The PDK used here is ASAP7 with modified .lib files: the timing, capacitance and power values were changed, while the .lef, .gds and wire RC files are unchanged. All results below are for the modified .lib, and differ from what the original PDK gives.

File: config.mk
export PLATFORM = asap7
export DESIGN_NAME = apb_engine_launcher
export DESIGN_NICKNAME = d
export VERILOG_FILES = /design/src/rtl/apb_engine_launcher.sv
export SDC_FILE = /design/constraint.sdc
export NUM_CORES = 1
export LEC_CHECK = 0
export BUFFER_PORTS_ARGS = -buffer_cell BUFx2_ASAP7_75t_R
export CAP_MARGIN = 20
export CELL_PAD_IN_SITES_DETAIL_PLACEMENT = 0
export CELL_PAD_IN_SITES_GLOBAL_PLACEMENT = 1
export CORE_UTILIZATION = 43
export CORNER = TC
export DETAILED_ROUTE_END_ITERATION = 7
export GPL_TIMING_DRIVEN = 0
export HOLD_SLACK_MARGIN = 3.0
export PLACE_DENSITY = 0.85
export SLEW_MARGIN = 20
export SYNTH_ARGS = -nofsm -noshare
export SYNTH_HDL_FRONTEND = slang
export SYNTH_SLANG_ARGS = --single-unit
export TC_NLDM_LIB_FILES = /design/modified/asap7sc7p5t_AO_RVT_TT_nldm_211120.lib /design/modified/asap7sc7p5t_INVBUF_RVT_TT_nldm_220122.lib /design/modified/asap7sc7p5t_OA_RVT_TT_nldm_211120.lib /design/modified/asap7sc7p5t_SIMPLE_RVT_TT_nldm_211120.lib /design/modified/asap7sc7p5t_SEQ_RVT_TT_nldm_220123.lib
File: constraint.sdc
# times in ps, capacitances in fF
create_clock -name clk -period 390 [get_ports clk]
set_input_delay 19.5 -clock clk [delete_from_list [all_inputs] [get_ports clk]]
set_output_delay 19.5 -clock clk [all_outputs]
set_load 1 [all_outputs]
File: src/rtl/apb_engine_launcher.sv
// APB requester that programs one AIDC Lite engine (SRC/DST/LEN/START) and polls STATUS.
// Optional: define APB_LAUNCHER_SLVERR_ABORT_EN to abort a job on pslverr_i.
module apb_engine_launcher #(
   parameter int POLL_GAP = 100,
   parameter int POLL_MAX = 10000
) (
   input  logic        clk,
   input  logic        rst_n,
   input  logic        req_valid_i,
   output logic        req_ready_o,
   input  logic [31:0] req_src_i,
   input  logic [31:0] req_dst_i,
   input  logic [31:0] req_len_i,
   output logic        resp_valid_o,
   output logic [1:0]  resp_status_o,
   output logic        busy_o,
   output logic [31:0] paddr_o,
   output logic        psel_o,
   output logic        penable_o,
   output logic        pwrite_o,
   output logic [31:0] pwdata_o,
   input  logic [31:0] prdata_i,
   input  logic        pready_i,
   input  logic        pslverr_i
);

   localparam logic [2:0] S_IDLE   = 3'd0;
   localparam logic [2:0] S_SETUP  = 3'd1;
   localparam logic [2:0] S_ACCESS = 3'd2;
   localparam logic [2:0] S_GAP    = 3'd3;
   localparam logic [2:0] S_RESP   = 3'd4;

   localparam logic [1:0] ST_DONE = 2'b00;
   localparam logic [1:0] ST_ERR  = 2'b01;
   localparam logic [1:0] ST_TMO  = 2'b10;

   localparam logic [2:0] STEP_READ = 3'd4;

   localparam int PW = $clog2(POLL_MAX + 1);
   localparam int GW = (POLL_GAP > 0) ? $clog2(POLL_GAP + 1) : 1;

   logic [2:0]    state;
   logic [2:0]    step;
   logic [PW-1:0] poll_cnt;
   logic [GW-1:0] gap_cnt;
   logic [31:0]   src_q;
   logic [31:0]   dst_q;
   logic [31:0]   len_q;
   logic [1:0]    status_q;

   logic        apb_err;
   logic        status_ok;
   logic        poll_last;
   logic        gap_last;
   logic [31:0] step_addr;
   logic [31:0] step_data;

`ifdef APB_LAUNCHER_SLVERR_ABORT_EN
   assign apb_err = pslverr_i;
`else
   logic unused_slverr;
   assign unused_slverr = pslverr_i;
   assign apb_err = 1'b0;
`endif

   assign status_ok = (prdata_i == 32'h1);
   assign poll_last = (poll_cnt == PW'(POLL_MAX - 1));
   assign gap_last  = (gap_cnt == GW'(POLL_GAP - 1));

   always_ff @(posedge clk or negedge rst_n) begin
      if (!rst_n) begin
         state    <= S_IDLE;
         step     <= '0;
         poll_cnt <= '0;
         gap_cnt  <= '0;
         src_q    <= '0;
         dst_q    <= '0;
         len_q    <= '0;
         status_q <= ST_DONE;
      end else begin
         unique case (state)
            S_IDLE: begin
               if (req_valid_i) begin
                  src_q    <= req_src_i;
                  dst_q    <= req_dst_i;
                  len_q    <= req_len_i;
                  step     <= '0;
                  poll_cnt <= '0;
                  state    <= S_SETUP;
               end
            end
            S_SETUP: state <= S_ACCESS;
            S_ACCESS: begin
               if (pready_i) begin
                  if (apb_err) begin
                     status_q <= ST_ERR;
                     state    <= S_RESP;
                  end else if (step != STEP_READ) begin
                     step  <= step + 3'd1;
                     state <= S_SETUP;
                  end else if (status_ok) begin
                     status_q <= ST_DONE;
                     state    <= S_RESP;
                  end else if (poll_last) begin
                     status_q <= ST_TMO;
                     state    <= S_RESP;
                  end else begin
                     poll_cnt <= poll_cnt + PW'(1);
                     gap_cnt  <= '0;
                     state    <= (POLL_GAP == 0) ? S_SETUP : S_GAP;
                  end
               end
            end
            S_GAP: begin
               if (gap_last) state <= S_SETUP;
               else gap_cnt <= gap_cnt + GW'(1);
            end
            S_RESP:  state <= S_IDLE;
            default: state <= S_IDLE;
         endcase
      end
   end

   always_comb begin
      step_addr = 32'h20;
      step_data = '0;
      unique case (step)
         3'd0: begin step_addr = 32'h10; step_data = src_q; end
         3'd1: begin step_addr = 32'h14; step_data = dst_q; end
         3'd2: begin step_addr = 32'h18; step_data = len_q; end
         3'd3: begin step_addr = 32'h1C; step_data = 32'd1; end
         default: begin
            step_addr = 32'h20;
            step_data = '0;
         end
      endcase
   end

   // APB outputs decode straight from state registers, so reset drops them at once
   assign psel_o        = (state == S_SETUP) || (state == S_ACCESS);
   assign penable_o     = (state == S_ACCESS);
   assign pwrite_o      = psel_o && (step != STEP_READ);
   assign paddr_o       = psel_o ? step_addr : '0;
   assign pwdata_o      = pwrite_o ? step_data : '0;
   assign req_ready_o   = (state == S_IDLE);
   assign resp_valid_o  = (state == S_RESP);
   assign resp_status_o = resp_valid_o ? status_q : 2'b00;
   assign busy_o        = (state != S_IDLE);

endmodule
File: asap7_excerpts/config.mk
# Some lines of asap7/config.mk
# The design's config.mk overrides what is set with ?=.
export DONT_USE_CELLS          = *x1p*_ASAP7* *xp*_ASAP7*
export DONT_USE_CELLS          += SDF* ICG*
export MIN_ROUTING_LAYER       ?= M2
export MIN_CLK_ROUTING_LAYER   ?= M4
export MAX_ROUTING_LAYER       ?= M7
File: asap7_excerpts/tech.lef
# Some lines of asap7/lef/asap7_tech_1x_201209.lef
LAYER M1
  TYPE ROUTING ;
  DIRECTION VERTICAL ;
  PITCH 0.036 ;
  WIDTH 0.018 ;
END M1
LAYER M2
  TYPE ROUTING ;
  DIRECTION HORIZONTAL ;
  WIDTH 0.018 ;
  PITCH 0.045 0.036 ;
END M2
LAYER M3
  TYPE ROUTING ;
  DIRECTION VERTICAL ;
  PITCH 0.036 ;
  WIDTH 0.018 ;
END M3
LAYER M4
  TYPE ROUTING ;
  DIRECTION HORIZONTAL ;
  PITCH 0.048 ;
  WIDTH 0.024 ;
END M4
LAYER M5
  TYPE ROUTING ;
  DIRECTION VERTICAL ;
  PITCH 0.048 ;
  WIDTH 0.024 ;
END M5
LAYER M6
  TYPE ROUTING ;
  DIRECTION HORIZONTAL ;
  PITCH 0.064 ;
  WIDTH 0.032 ;
END M6
LAYER M7
  TYPE ROUTING ;
  DIRECTION VERTICAL ;
  PITCH 0.064 ;
  WIDTH 0.032 ;
  TYPE ROUTING ;
  DIRECTION VERTICAL ;
END M7
# Some lines of asap7/lef/asap7sc7p5t_28_R_1x_220121a.lef
SITE asap7sc7p5t
  CLASS CORE ;
  SIZE 0.054 BY 0.270 ;
END asap7sc7p5t
File: asap7_excerpts/setRC.tcl
# Some lines of asap7/setRC.tcl
# Resistance in kohm and capacitance in fF, per um of wire. Final timing uses extracted values instead.
set_layer_rc -layer M2 -resistance 4.62311E-02 -capacitance 1.84542E-01
set_layer_rc -layer M3 -resistance 3.63251E-02 -capacitance 1.53955E-01
set_layer_rc -layer M4 -resistance 2.03083E-02 -capacitance 1.89434E-01
set_layer_rc -layer M5 -resistance 1.93005E-02 -capacitance 1.71593E-01
set_layer_rc -layer M6 -resistance 1.18619E-02 -capacitance 1.76146E-01
set_layer_rc -layer M7 -resistance 1.25311E-02 -capacitance 1.47030E-01
set_wire_rc -signal -resistance 3.23151E-02 -capacitance 1.73323E-01
set_wire_rc -clock -resistance 5.13971E-02 -capacitance 1.44549E-01
File: asap7_excerpts/modified/cells.lib
/* modified .lib (not the original values) */
/* An excerpt, not the whole library; the values are the modified ones that the flow read. Cells:
   for some kinds of gate, the type with the most total area after synthesis of run 1. It also
   covers part of the worst setup path after layout of run 1. Delay tables are given for some arcs
   of that path, cut to the rows and columns near its slews and loads. Further tables are examples,
   with their first few index points only. All files have the units and conditions of the first.
   Everything else is left out. */
/* /design/modified/asap7sc7p5t_AO_RVT_TT_nldm_211120.lib (modified) */
library (asap7sc7p5t_AO_RVT_TT_nldm_211120) {
  delay_model : table_lookup;
  capacitive_load_unit (1,ff);
  leakage_power_unit : "1pW";
  time_unit : "1ps";
  voltage_unit : "1V";
  nom_voltage : 0.7;
  lu_table_template (delay_template_7x7_x1) {
    variable_1 : input_net_transition;
    variable_2 : total_output_net_capacitance;
  }
  power_lut_template (power_template_7x7_x1) {
    variable_1 : input_transition_time;
    variable_2 : total_output_net_capacitance;
  }
  cell (AO21x1_ASAP7_75t_R) {
    area : 0.08748;
    leakage_power () {
      value : 182;
    }
    pin (Y) {
      direction : output;
      function : "(A1 * A2) + (B)";
      max_capacitance : 46.08;
      timing () {
        related_pin : "A1";
        timing_sense : positive_unate;
        timing_type : combinational;
        cell_rise (delay_template_7x7_x1) {
          index_1 ("5, 10");
          index_2 ("0.72, 1.44");
          values ( \
            "18.5114, 22.1447", \
            "19.7414, 23.3729" \
          );
        }
      }
      internal_power () {
        related_pin : "B";
        when : "(!A1 * !A2)";
        rise_power (power_template_7x7_x1) {
          index_1 ("5, 10");
          index_2 ("0.72, 1.44");
          values ( \
            "0.132404, 0.137715", \
            "0.126955, 0.131965" \
          );
        }
      }
    }
    pin (A1) {
      direction : input;
      capacitance : 0.461501;
      rise_capacitance : 0.461501;
      fall_capacitance : 0.454408;
    }
    pin (A2) {
      direction : input;
      capacitance : 0.473117;
      rise_capacitance : 0.473117;
      fall_capacitance : 0.472776;
    }
    pin (B) {
      direction : input;
      capacitance : 0.473712;
      rise_capacitance : 0.468543;
      fall_capacitance : 0.473712;
    }
  }
}
/* /design/modified/asap7sc7p5t_INVBUF_RVT_TT_nldm_220122.lib (modified) */
library (asap7sc7p5t_INVBUF_RVT_TT_nldm_211120) {
  lu_table_template (delay_template_7x7_x1) {
    variable_1 : input_net_transition;
    variable_2 : total_output_net_capacitance;
  }
  cell (BUFx2_ASAP7_75t_R) {
    area : 0.0729;
    leakage_power () {
      value : 323.33;
    }
    pin (Y) {
      direction : output;
      function : "A";
      max_capacitance : 92.16;
    }
    pin (A) {
      direction : input;
      capacitance : 0.427423;
      rise_capacitance : 0.427423;
      fall_capacitance : 0.427384;
    }
  }
  cell (BUFx3_ASAP7_75t_R) {
    area : 0.08748;
    pin (Y) {
      direction : output;
      function : "A";
      max_capacitance : 92.16;
      timing () {
        related_pin : "A";
        timing_sense : positive_unate;
        timing_type : combinational;
        cell_rise (delay_template_7x7_x1) {
          index_1 ("20, 40");
          index_2 ("5.76, 11.52, 23.04");
          values ( \
            "29.6571, 38.2373, 55.1411", \
            "35.5625, 44.2508, 61.1366" \
          );
        }
      }
    }
    pin (A) {
      direction : input;
      capacitance : 0.503672;
      rise_capacitance : 0.503672;
      fall_capacitance : 0.503653;
    }
  }
  cell (INVx1_ASAP7_75t_R) {
    area : 0.04374;
    leakage_power () {
      value : 130.455;
    }
    pin (Y) {
      direction : output;
      function : "!A";
      max_capacitance : 46.08;
      timing () {
        related_pin : "A";
        timing_sense : negative_unate;
        timing_type : combinational;
        cell_fall (delay_template_7x7_x1) {
          index_1 ("20, 40");
          index_2 ("1.44, 2.88, 5.76");
          values ( \
            "12.4381, 17.1136, 25.7582", \
            "16.575, 22.8624, 32.5956" \
          );
        }
      }
    }
    pin (A) {
      direction : input;
      capacitance : 0.650924;
      rise_capacitance : 0.650924;
      fall_capacitance : 0.650629;
    }
  }
}
/* /design/modified/asap7sc7p5t_OA_RVT_TT_nldm_211120.lib (modified) */
library (asap7sc7p5t_OA_RVT_TT_nldm_211120) {
  lu_table_template (delay_template_7x7_x1) {
    variable_1 : input_net_transition;
    variable_2 : total_output_net_capacitance;
  }
  cell (OA21x2_ASAP7_75t_R) {
    area : 0.10206;
    leakage_power () {
      value : 286.293;
    }
    pin (Y) {
      direction : output;
      function : "(A1 * B) + (A2 * B)";
      max_capacitance : 92.16;
      timing () {
        related_pin : "A2";
        timing_sense : positive_unate;
        timing_type : combinational;
        cell_fall (delay_template_7x7_x1) {
          index_1 ("20, 40");
          index_2 ("1.44, 2.88");
          values ( \
            "34.764, 39.0237", \
            "42.1669, 46.4512" \
          );
        }
      }
    }
    pin (A1) {
      direction : input;
      capacitance : 0.532497;
      rise_capacitance : 0.525259;
      fall_capacitance : 0.532497;
    }
    pin (A2) {
      direction : input;
      capacitance : 0.561495;
      rise_capacitance : 0.560567;
      fall_capacitance : 0.561495;
    }
    pin (B) {
      direction : input;
      capacitance : 0.549748;
      rise_capacitance : 0.549748;
      fall_capacitance : 0.542507;
    }
  }
}
/* /design/modified/asap7sc7p5t_SIMPLE_RVT_TT_nldm_211120.lib (modified) */
library (asap7sc7p5t_SIMPLE_RVT_TT_nldm_211120) {
  lu_table_template (delay_template_7x7_x1) {
    variable_1 : input_net_transition;
    variable_2 : total_output_net_capacitance;
  }
  power_lut_template (power_template_7x7_x1) {
    variable_1 : input_transition_time;
    variable_2 : total_output_net_capacitance;
  }
  cell (AND2x2_ASAP7_75t_R) {
    area : 0.08748;
    leakage_power () {
      value : 215.692;
    }
    pin (Y) {
      direction : output;
      function : "(A * B)";
      max_capacitance : 92.16;
      timing () {
        related_pin : "A";
        timing_sense : positive_unate;
        timing_type : combinational;
        cell_rise (delay_template_7x7_x1) {
          index_1 ("5, 10");
          index_2 ("1.44, 2.88");
          values ( \
            "16.2859, 19.289", \
            "17.3011, 20.2952" \
          );
        }
      }
    }
    pin (A) {
      direction : input;
      capacitance : 0.362494;
      rise_capacitance : 0.362494;
      fall_capacitance : 0.352577;
    }
    pin (B) {
      direction : input;
      capacitance : 0.394741;
      rise_capacitance : 0.394519;
      fall_capacitance : 0.394741;
    }
  }
  cell (NAND2x1_ASAP7_75t_R) {
    area : 0.08748;
    leakage_power () {
      value : 126.817;
    }
    pin (Y) {
      direction : output;
      function : "(!A) + (!B)";
      max_capacitance : 46.08;
    }
    pin (A) {
      direction : input;
      capacitance : 1.01989;
      rise_capacitance : 1.01989;
      fall_capacitance : 0.98259;
    }
    pin (B) {
      direction : input;
      capacitance : 1.02004;
      rise_capacitance : 1.01851;
      fall_capacitance : 1.02004;
    }
  }
  cell (NAND2x2_ASAP7_75t_R) {
    area : 0.1458;
    pin (Y) {
      direction : output;
      function : "(!A) + (!B)";
      max_capacitance : 92.16;
      timing () {
        related_pin : "A";
        timing_sense : negative_unate;
        timing_type : combinational;
        cell_rise (delay_template_7x7_x1) {
          index_1 ("10, 20, 40, 80");
          index_2 ("1.44, 2.88, 5.76");
          values ( \
            "14.2818, 17.8455, 24.8591", \
            "18.6189, 22.2411, 29.1977", \
            "25.2166, 30.0872, 38.1825", \
            "34.3946, 41.2707, 52.1771" \
          );
        }
      }
    }
    pin (A) {
      direction : input;
      capacitance : 1.97971;
      rise_capacitance : 1.97971;
      fall_capacitance : 1.90297;
    }
    pin (B) {
      direction : input;
      capacitance : 2.10071;
      rise_capacitance : 2.09928;
      fall_capacitance : 2.10071;
    }
  }
  cell (NOR2x1_ASAP7_75t_R) {
    area : 0.08748;
    leakage_power () {
      value : 97.6547;
    }
    pin (Y) {
      direction : output;
      function : "(!A * !B)";
      max_capacitance : 46.08;
      timing () {
        related_pin : "B";
        timing_sense : negative_unate;
        timing_type : combinational;
        cell_fall (delay_template_7x7_x1) {
          index_1 ("20, 40, 80, 160");
          index_2 ("0.72, 1.44");
          values ( \
            "14.9531, 18.9876", \
            "19.5562, 25.0552", \
            "25.8412, 33.2294", \
            "34.5283, 44.6098" \
          );
        }
      }
      internal_power () {
        related_pin : "B";
        rise_power (power_template_7x7_x1) {
          index_1 ("5, 10");
          index_2 ("0.72, 1.44, 2.88");
          values ( \
            "0.419669, 0.427894, 0.433804", \
            "0.406364, 0.41902, 0.42253" \
          );
        }
      }
    }
    pin (A) {
      direction : input;
      capacitance : 0.710966;
      rise_capacitance : 0.684258;
      fall_capacitance : 0.710966;
    }
    pin (B) {
      direction : input;
      capacitance : 0.722198;
      rise_capacitance : 0.722198;
      fall_capacitance : 0.720444;
    }
  }
  cell (OR5x1_ASAP7_75t_R) {
    area : 0.11664;
    leakage_power () {
      value : 190.519;
    }
    pin (Y) {
      direction : output;
      function : "(A) + (B) + (C) + (D) + (E)";
      max_capacitance : 46.08;
      timing () {
        related_pin : "A";
        timing_sense : positive_unate;
        timing_type : combinational;
        cell_rise (delay_template_7x7_x1) {
          index_1 ("5, 10, 20");
          index_2 ("0.72, 1.44");
          values ( \
            "12.7368, 15.2291", \
            "14.0701, 16.5427", \
            "16.6185, 19.0726" \
          );
        }
      }
    }
    pin (A) {
      direction : input;
      capacitance : 0.511494;
      rise_capacitance : 0.511494;
      fall_capacitance : 0.510144;
    }
    pin (B) {
      direction : input;
      capacitance : 0.46497;
      rise_capacitance : 0.453574;
      fall_capacitance : 0.46497;
    }
    pin (C) {
      direction : input;
      capacitance : 0.463326;
      rise_capacitance : 0.451603;
      fall_capacitance : 0.463326;
    }
    pin (D) {
      direction : input;
      capacitance : 0.46395;
      rise_capacitance : 0.452471;
      fall_capacitance : 0.46395;
    }
    pin (E) {
      direction : input;
      capacitance : 0.500885;
      rise_capacitance : 0.488574;
      fall_capacitance : 0.500885;
    }
  }
  cell (TIEHIx1_ASAP7_75t_R) {
    area : 0.04374;
    leakage_power () {
      value : 1.13988;
    }
    pin (H) {
      direction : output;
      function : "1";
    }
  }
  cell (XNOR2x2_ASAP7_75t_R) {
    area : 0.16038;
    leakage_power () {
      value : 577.15;
    }
    pin (Y) {
      direction : output;
      function : "(A * B) + (!A * !B)";
      max_capacitance : 92.16;
      timing () {
        related_pin : "A";
        timing_sense : positive_unate;
        timing_type : combinational;
        when : "B";
        cell_rise (delay_template_7x7_x1) {
          index_1 ("5, 10, 20");
          index_2 ("1.44, 2.88, 5.76");
          values ( \
            "29.4942, 34.4718, 43.0199", \
            "31.0493, 36.0262, 44.576", \
            "34.0773, 39.0377, 47.5556" \
          );
        }
      }
    }
    pin (A) {
      direction : input;
      capacitance : 0.758671;
      rise_capacitance : 0.755347;
      fall_capacitance : 0.758671;
    }
    pin (B) {
      direction : input;
      capacitance : 0.733471;
      rise_capacitance : 0.733471;
      fall_capacitance : 0.651901;
    }
  }
}
/* /design/modified/asap7sc7p5t_SEQ_RVT_TT_nldm_220123.lib (modified) */
library (asap7sc7p5t_SEQ_RVT_TT_nldm_220123) {
  lu_table_template (delay_template_7x7) {
    variable_1 : input_net_transition;
    variable_2 : total_output_net_capacitance;
  }
  power_lut_template (passive_power_template_7x1) {
    variable_1 : input_transition_time;
  }
  cell (DFFASRHQNx1_ASAP7_75t_R) {
    area : 0.37908;
    leakage_power () {
      value : 655.02;
    }
    pin (QN) {
      direction : output;
      function : "IQN";
      max_capacitance : 46.08;
      timing () {
        related_pin : "CLK";
        timing_sense : non_unate;
        timing_type : rising_edge;
        cell_rise (delay_template_7x7) {
          index_1 ("10, 20");
          index_2 ("0.72, 1.44");
          values ( \
            "59.372, 65.1791", \
            "63.13, 68.9565" \
          );
        }
      }
    }
    pin (CLK) {
      direction : input;
      capacitance : 0.351803;
      rise_capacitance : 0.351803;
      fall_capacitance : 0.350433;
      internal_power () {
        when : "(!D * !RESETN * !SETN * !QN)";
        rise_power (passive_power_template_7x1) {
          index_1 ("5, 10");
          values ( \
            "0.437903, 0.433137" \
          );
        }
      }
    }
    pin (D) {
      direction : input;
      capacitance : 0.426876;
      rise_capacitance : 0.426876;
      fall_capacitance : 0.424654;
    }
    pin (RESETN) {
      direction : input;
      capacitance : 0.56224;
      rise_capacitance : 0.56224;
      fall_capacitance : 0.560366;
    }
    pin (SETN) {
      direction : input;
      capacitance : 0.820382;
      rise_capacitance : 0.818702;
      fall_capacitance : 0.820382;
    }
    ff (IQN,IQNN) {
      clear : "!SETN";
      clocked_on : "CLK";
      next_state : "!D";
      preset : "!RESETN";
    }
  }
}
# results with the modified .lib
* Use of the excerpt's cells after synthesis of run 1 *
instances and area
  library cell      number  area of all instances (sq um)
  DFFASRHQNx1       124     47.006
  NOR2x1            136     11.897
  AO21x1            102     8.923
  BUFx2             86      6.269
  OA21x2            44      4.491
  NAND2x1           47      4.112
  INVx1             58      2.537
  AND2x2            15      1.312
  OR5x1             9       1.050
  XNOR2x2           2       0.321
  NAND2x2           2       0.292
  BUFx3             2       0.175
  TIEHIx1           1       0.044
  other types (22)  113     12.889
  all cells         741     101.316

* Slew, load and delay along the final worst setup path of run 1 *
Loads are pin plus wire capacitance. Wire resistance can move a delay away from a plain table lookup.

launch
  path type = flip-flop to output port
  launch clock arrival = 83.6 ps

arcs
  library cell  pins       edges         input wire delay (ps)  input transition (ps)  fanout  load (fF)  cell delay (ps)
  DFFASRHQNx1   CLK -> QN  rise -> rise  0.0                    14.6                   2       1.11       64.2
  BUFx3         A -> Y     rise -> rise  0.1                    25.4                   10      7.83       33.7
  INVx1         A -> Y     rise -> fall  1.3                    31.6                   4       3.84       23.4
  NAND2x2       A -> Y     fall -> rise  0.2                    30.7                   4       2.98       26.6
  BUFx3         A -> Y     rise -> rise  0.2                    28.6                   10      10.60      37.6
  NOR2x1        B -> Y     rise -> fall  4.4                    43.8                   1       0.92       21.7
  OA21x2        A2 -> Y    fall -> fall  0.1                    21.7                   1       0.67       33.1
  BUFx2         A -> Y     fall -> fall  0.1                    10.7                   1       1.21       21.9

at the end point
  arrival = 352.3 ps
  required time = 370.5 ps
  setup slack = 18.2 ps

# results with the modified .lib
==> impl_metrics.toml, run 1 <==
[route]
routed_wl_um = 2630
ant_nets = 0
drt_iter0_markers = 177
via_per_inst = 6.04
vias = 9125
drc = 0
dr.pass1.iters = 4
wl_per_cell_um = 1.74

[grt]
grt_pass1_wl_um = 4060
grt_pass1_vias = 8542
grt_max_degree = 54
grt_overflow = 0
grt_usage_pct = 10.4

[place]
placed_area_um2 = 125
dp_hpwl_um = 1790
io_buffers = 174
gp_congestion = 0.549

[cts]
cts_htree_levels = 4
cts_root_buffer = "BUFx4"
insertion_delay_ps = 85
clk_pin_slew_worst_paths_ps = 15
clockBufferDepth = 2
cts-buffers-inserted = 17
cts_tree = "built"
cts_num_sinks = 124
cts_setup_buffers = 0

[yosys]
syn_area_um2 = 101
synthDistinctLibCells = 35
synth_top_area_cell = "DFFASRHQNx1"
yosysTopAreaCellShare_pct = 46.4
async_flop_share_pct = 100
synthTopCellsByArea = "DFFASRHQNx1 46%, NOR2x1 12%, AO21x1 8.8%, BUFx2 6.2%, OA21x2 4.4%"
syn_inst = 741
yosys.cell_count.top_type = "NOR2x1"
ys.warnings.count = 1
ys_ff_latch = 124
syn_avg_cell_area_um2 = 0.137
ys_top_cells_by_count = "136 x NOR2x1, 124 x DFFASRHQNx1, 102 x AO21x1, 86 x BUFx2, 58 x INVx1"
synth-main-ff-cell = "DFFASRHQNx1"
seq_area_frac_synth_pct = 46.4

[sta]
post-route-min-period_ps = 372
fin_crit_sh_pct = 95.3
slew_violations = 0
rsz0062_at_grt = "no"
clock_skew_ps = 5.48
fmax_mhz = 2690
maxSlewHeadroom_pct = 69.1
finalHoldViolCount = 0
setup_viol = 0
tightest_slew_ps = 99.0

[power]
power_leakage_nw = 242
p_per_area_nw_per_um2 = 22300
finalPower_mw = 3.41
peakVddDrop_mv = 7.01

[floorplan]
fp.dieH_um = 17.3
io_pins = 205
dieArea_um2 = 301
rows = 56
core_area_um2 = 231
initial_utilization_pct = 43.8
die_x_um = 17.3

[layout]
areaGrowthSynthToFinish_pct = 51.1
nets = 1519
finalInstanceArea_um2 = 153
antenna_cells = 0
drive_gt1_share_pct = 50.6
fin_util_pct = 66.3
nFillCells = 1187

[setup_path]
r2r-start = "poll_cnt[1]"
end_kind = "output pin"
worstPathArrival_ps = 352
worst_r2r_path_depth = 7
required_ps = 371
worst-setup-path-type = "flop to output pin"
rr_endpoint = "gap_cnt[2]"
crit_path_start_kind = "flop"
path_max_fanout = 10
reg2reg_slack_ps = 51

[run]
drv_cap = 0

[outcome]
status = "complete, no violations"

[min_path]
hp-class = "primary input to async pin"
[worst max-delay path: stages, from the launching register on]
cell and delay (ps):
DFFASRHQNx1 64, BUFx3 34, INVx1 23, NAND2x2 27
BUFx3 38, NOR2x1 22, OA21x2 33, BUFx2 22
[where the power goes]
group | switching [mW] | internal (mW)
logic | 0.543 | 1.14
registers | 0.119 | 0.976
clock network | 0.154 | 0.478
total | 0.816 | 2.59
[state kept, by name, indices dropped and copies added (netlist names)]
register / count
dst_q: 32
gap_cnt: 7
len_q: 32
poll_cnt: 14
src_q: 32
state: 3
status_q: 1
step: 3
[what timing repair did]
item                                    in CTS  in global routing
hold buffers                               244                 56
endpoints found under the setup margin      31                 34
gates resized for setup                     13                 13
hold endpoints to repair                   176                 22
[final cells by class]
cell class                      count  area, um2  area share, %
Tap cell                          112       3.27           2.13
Clock inverter                     10      0.948          0.619
Multi-Input combinational cell    463       44.5           29.1
Timing Repair Buffer              476       35.2           23.0
Tie cell                          153       6.69           4.37
Sequential cell                   124       47.0           30.7
Inverter                           60       2.67           1.74
Clock buffer                       22       5.19           3.39
Buffer                             91       7.63           4.98
[through the flow]
step,setup WS [ps],TNS (ps),hold WS (ps),std cells
after detailed placement,52.6,0,31.3,1180
final,18.2,0,5.31,1511
after global routing,2.12,0,3.04,1511
after CTS,-3.40,-18.0,-44.7,1456
after global placement,53.9,0,45.7,1178
after floorplan,69.1,0,-4.20,892
[kinds of logic after synthesis]
family	count (synthesis)	share of synthesized area [%]
simple gates	250	22.3
compound gates	210	21.0
buf+inv	152	9.68
flops	124	46.4
xor+xnor	3	0.475
other cells	2	0.0863
[routing by layer]
layer,vias up,wire (um),track usage [%],part of all wire [%]
M6,0,0,0,0
M5,0,122,3.42,4.6
M3,622,1320,21.7,50
M7,-,0,0,0
M4,137,269,3.27,10
M2,4809,915,22.5,35
M1,3557,-,-,-
[how the worst max path moves through the flow]
stage / from / endpoint / slack, ps / cells past startpoint
floorplan: poll_cnt[1] / gap_cnt[4] / 69 / 8
global placement: poll_cnt[1] / gap_cnt[0] / 54 / 8
detailed placement: poll_cnt[1] / gap_cnt[0] / 53 / 8
CTS: state[1] / pwdata_o[30] / -3 / 7
global route: step[1] / pwdata_o[22] / 2 / 7
finish: step[1] / pwdata_o[22] / 18 / 7
[cell usage in the layout (no fill, tap or decap), types with 29 or more instances in the layout]
master,count
NOR2x1,136
INVx1,58
NAND2x1,46
OA21x2,44
DFFASRHQNx1,124
TIEHIx1,124
AO21x1,102
BUFx2,547
TIELOx1,29
OA211x2,32
No activity file was read; power rests on OpenSTA's default activity.
==> inputs of run 2 (changes only) <==
- CELL_PAD_IN_SITES_DETAIL_PLACEMENT: 0 -> 1
# results with the modified .lib
==> run 2 against run 1 <==
Net effect: clock power shrank 9.2%; sequential cell count stayed put; wire length up 64%; maximum frequency fell by 2.4%; critical path type unchanged; critical endpoint is now pwdata_o[4]; largest power group unchanged.
==> impl_metrics.toml, run 2 (synthesis gave the netlist of run 1 again) <==
[route]
ant_nets = 0
drc = 0
drt_iter0_markers = 196
via_per_inst = 7.15
routed_wl_um = 4310
vias = 10800
dr.pass1.iters = 4
wl_per_cell_um = 2.86

[setup_path]
required_ps = 371
worstPathArrival_ps = 362
worst-setup-path-type = "flop to output pin"
crit_slowest_cell = "DFFASRHQNx1"
worst-path-buf-inv = 4
crit_path_start_kind = "flop"
end_kind = "output pin"
slowest_delay_ps = 68
path_max_fanout = 10
critPathTopFamily = "buffers and inverters"
cp_cell_sequence = "BUFx3 > INVx2 > NAND2x2 > BUFx4f > NOR2x1 > OA21x2 > BUFx2"

[place]
io_buffers = 174
gp_congestion = 0.549
dp_hpwl_um = 1910
place_inst = 1180

[cts]
cts_htree_levels = 4
insertion_delay_ps = 88
cts_num_sinks = 124
cts_setup_buffers = 0
cts_root_buffer = "BUFx4"
clk_pin_slew_worst_paths_ps = 22
clockBufferDepth = 2
cts_tree = "built"
cts-buffers-inserted = 17

[sta]
timing.hold.ws_ps = 6.36
fin_crit_sh_pct = 97.7
slew_violations = 0
finalHoldViolCount = 0
tightest_slew_ps = 98.5
fmax_mhz = 2620
setup_viol = 0
post-route-min-period_ps = 381
maxSlewHeadroom_pct = 69.2
clock_skew_ps = 5.98

[layout]
final_cells = 1510
nets = 1519
antenna_cells = 0
largestRegisters = "dst_q: 32 flops, len_q: 32 flops, src_q: 32 flops"
drive_gt1_share_pct = 50.6
layout_commonest_cell = "BUFx2"
final_cell_mix = "547 x BUFx2, 136 x NOR2x1, 124 x DFFASRHQNx1, 124 x TIEHIx1, 102 x AO21x1"
areaGrowthSynthToFinish_pct = 50.5

[floorplan]
io_pins = 205
initial_utilization_pct = 43.8
core_area_um2 = 231
fp.dieH_um = 17.3
dieArea_um2 = 301
die_x_um = 17.3
rows = 56

[power]
power_leakage_nw = 240
p_per_area_nw_per_um2 = 22900
peakVddDrop_mv = 7.93
seqPwrFrac_pct = 32.2
clkPwrFrac_pct = 16.4
pwr-share-comb_pct = 51.4
switching_share_pct = 27.7
power.switching_mw = 0.968
p_int_mw = 2.53

[grt]
grt_overflow = 0
grt_max_degree = 54
grt_pass1_vias = 9621
grt_usage_pct = 14.3
grt_pass1_wl_um = 5390

[run]
drv_cap = 0

[min_path]
hp-class = "primary input to flop"

[outcome]
status = "complete, no violations"
-- run 2: power groups by stage --
| stage | registers (mW) | clock network [mW] | logic (mW) |
|---|---|---|---|
| after floorplan | 1.09 | 0 | 1.02 |
| after global placement | 1.11 | 0 | 1.32 |
| after detailed placement | 1.11 | 0 | 1.34 |
| after CTS | 1.10 | 0.557 | 1.62 |
| after global routing | 1.13 | 0.582 | 1.84 |
| final | 1.13 | 0.575 | 1.80 |
-- run 2: tightest hold or removal path, cell delays in order --
cell	delay [ps]
BUFx2	16
BUFx2	19
BUFx2	19
AO21x1	21
BUFx2	20
-- run 2: metrics by stage --
step	setup TNS (ps)	cell area, um2	power (mW)	util (%)	worst slack [ps]
final	0	152	3.50	66.0	8.98
after global routing	-8.92	152	3.55	66.0	-2.56
after CTS	-0.886	148	3.27	64.1	-0.461
after global placement	0	124	2.43	53.6	53.9
after detailed placement	0	125	2.44	53.9	51.7
after floorplan	0	108	2.12	-	69.1
-- run 2: worst paths after layout --
| kind | start | endpoint | slack (ps) | cells past startpoint |
|---|---|---|---|---|
| hold / removal | req_dst_i[7] | dst_q[7] | 6 | 5 |
| max in group asynchronous | rst_n | len_q[7] | 288 | 7 |
| setup reg to reg | state[2] | len_q[10] | 42 | 10 |
| min in group asynchronous | rst_n | src_q[26] | 21 | 6 |
| setup / recovery | step[1] | pwdata_o[4] | 9 | 7 |
| hold reg to reg | gap_cnt[5] | gap_cnt[5] | 71 | 1 |
-- run 2: cell type report --
type | instances | area, um2
Buffer | 91 | 7.73
Clock buffer | 20 | 4.45
Clock inverter | 11 | 0.919
Fill cell | 1917 | 78.6
Inverter | 60 | 2.68
Multi-Input combinational cell | 463 | 44.5
Sequential cell | 124 | 47.0
Tap cell | 112 | 3.27
Tie cell | 153 | 6.69
Timing Repair Buffer | 476 | 35.2
-- run 2: timing repair --
item / in CTS / in global routing
resized for setup: 18 / 12
hold buffers: 244 / 56
gates cloned: 0 / 0
endpoints found under the hold margin: 176 / 22
setup endpoints to repair: 31 / 32
pin swaps: 0 / 2
-- run 2: per-layer routing --
layer  GRT usage, %  routed length, um  vias up
M1                -                  -     3556
M2             29.8               1270     5789
M3             31.9               2260     1248
M4             3.81                587      207
M5             3.88                203        4
M6                0                  1        0
M7                0                  0        -
==> inputs of run 3 (changes only) <==
- BUFFER_PORTS_ARGS: -buffer_cell BUFx2_ASAP7_75t_R -> default
- CORE_UTILIZATION: 43 -> 50
- DONT_BUFFER_PORTS: default -> 1
- PLACE_DENSITY: 0.85 -> 0.84
# results with the modified .lib
==> run 3 against run 2 <==
Net effect: maximum frequency fell by 5.8%; critical endpoint is now pwdata_o[15]; largest cell class unchanged; via count grew 0.54%; the flow now finishes with violations (negative setup slack); die area fell by 12%; combinational power decreased by 9%; final area fell by 3.9%.
==> impl_metrics.toml, run 3 (synthesis gave the netlist of run 1 again) <==
[setup_path]
crit_path_start_kind = "flop"
path_max_fanout = 10
worstPathArrival_ps = 385
required_ps = 371
end_kind = "output pin"
worst-setup-path-type = "flop to output pin"

[cts]
cts_setup_buffers = 0
cts-buffers-inserted = 17
cts_tree = "built"
clockBufferDepth = 2
clk_pin_slew_worst_paths_ps = 19
cts_root_buffer = "BUFx4"
cts_htree_levels = 4
cts_num_sinks = 124
insertion_delay_ps = 87

[floorplan]
initial_utilization_pct = 50.8
fp.dieH_um = 16.2
rows = 52
io_pins = 205
core_area_um2 = 199
dieArea_um2 = 264
die_x_um = 16.2

[grt]
grt_overflow = 0
grt_pass1_vias = 8436
grt_pass1_wl_um = 4750
grt_usage_pct = 14.4
grt_max_degree = 125

[route]
route.m4.wl_um = 812
wl_m2_um = 1240
vias = 10900
drt_iter0_markers = 280
dr.pass1.iters = 4
ant_nets = 0
via_per_inst = 7.60
drc = 0
wl_per_cell_um = 3.15
routed_wl_um = 4510
m3_length_um = 2250

[power]
peakVddDrop_mv = 6.99
power_leakage_nw = 223
p_per_area_nw_per_um2 = 23100

[sta]
clock_skew_ps = 5.57
post-route-min-period_ps = 405
slew_violations = 0
layout_setup_ws_ps = -14.6
maxSlewHeadroom_pct = 43.4
setup_viol = 1
tightest_slew_ps = 181
finalHoldViolCount = 0
fmax_mhz = 2470
fin_crit_sh_pct = 104

[layout]
finalInstanceArea_um2 = 147
areaGrowthSynthToFinish_pct = 44.6
nets = 1446
final_cell_mix = "476 x BUFx2, 136 x NOR2x1, 124 x DFFASRHQNx1, 124 x TIEHIx1, 102 x AO21x1"
layout_commonest_cell = "BUFx2"
antenna_cells = 0
largestRegisters = "dst_q: 32 flops, len_q: 32 flops, src_q: 32 flops"
drive_gt1_share_pct = 47.8

[place]
gp_congestion = 0.581
placed_area_um2 = 111
io_buffers = 0
dp_hpwl_um = 1820
dpl_worst_slack_ps = 51.2

[outcome]
status = "finished with violations"
violations = "negative setup slack"

[min_path]
hp-class = "primary input to flop"

[run]
drv_cap = 0
run 3: cell count changes in the layout (fill, tap and decap cells not counted), sizes merged:
| cell | delta |
|---|---|
| BUF | -72 |
run 3: final cells by class:
type	instances	area (um2)
Buffer	92	7.41
Clock buffer	21	4.88
Clock inverter	11	0.860
Fill cell	1717	52.9
Inverter	60	2.67
Multi-Input combinational cell	463	44.5
Sequential cell	124	47.0
Tap cell	104	3.03
Tie cell	153	6.69
Timing Repair Buffer	402	29.5
run 3: critical path: stages, from the launching register on:
cell and delay, ps:
DFFASRHQNx1 62, BUFx2 31, BUFx3 38, BUFx4f 40
NAND2x1 26, OA211x2 59, OA21x2 37
run 3: timing repair:
item / CTS / global route
setup endpoints to repair: 8 / 31
pin swaps: 0 / 0
hold buffers: 207 / 195
hold endpoints to repair: 227 / 103
run 3: path summary, 6_finish.rpt:
kind | startpoint | to | slack (ps) | depth (start not counted)
max reg2reg | state[1] | gap_cnt[2] | 29 | 7
max | step[0] | pwdata_o[15] | -15 | 6
max in group asynchronous | rst_n | dst_q[15] | 306 | 5
min in group asynchronous | rst_n | poll_cnt[7] | 17 | 5
min | req_dst_i[16] | dst_q[16] | 8 | 5
min reg2reg | poll_cnt[13] | poll_cnt[13] | 77 | 1
run 3: metal layers:
layer	global-route usage, %	vias to the layer above	share of wire (%)
M1	-	3411	-
M2	28.2	5745	28
M3	31.9	1502	50
M4	5.41	198	18
M5	4.44	6	4.4
M6	0	0	0.044
M7	0	-	0
run 3: power by group:
group / leakage (nW) / switching, mW / total (mW) / internal [mW]
logic: 156 / 0.648 / 1.64 / 0.994
registers: 47.1 / 0.157 / 1.13 / 0.977
clock network: 20.2 / 0.163 / 0.610 / 0.447
run 3: through the flow:
step	hold WS, ps	cells	TNS [ps]	util [%]	power, mW
final	7.73	1430	-14.6	73.5	3.39
after global routing	5.77	1430	-43.3	73.5	3.43
after CTS	-28.5	1235	-2.76	66.2	3.14
after detailed placement	-1.82	996	0	55.6	2.25
after global placement	-2.03	996	0	55.6	2.23
after floorplan	-4.20	892	0	-	2.12
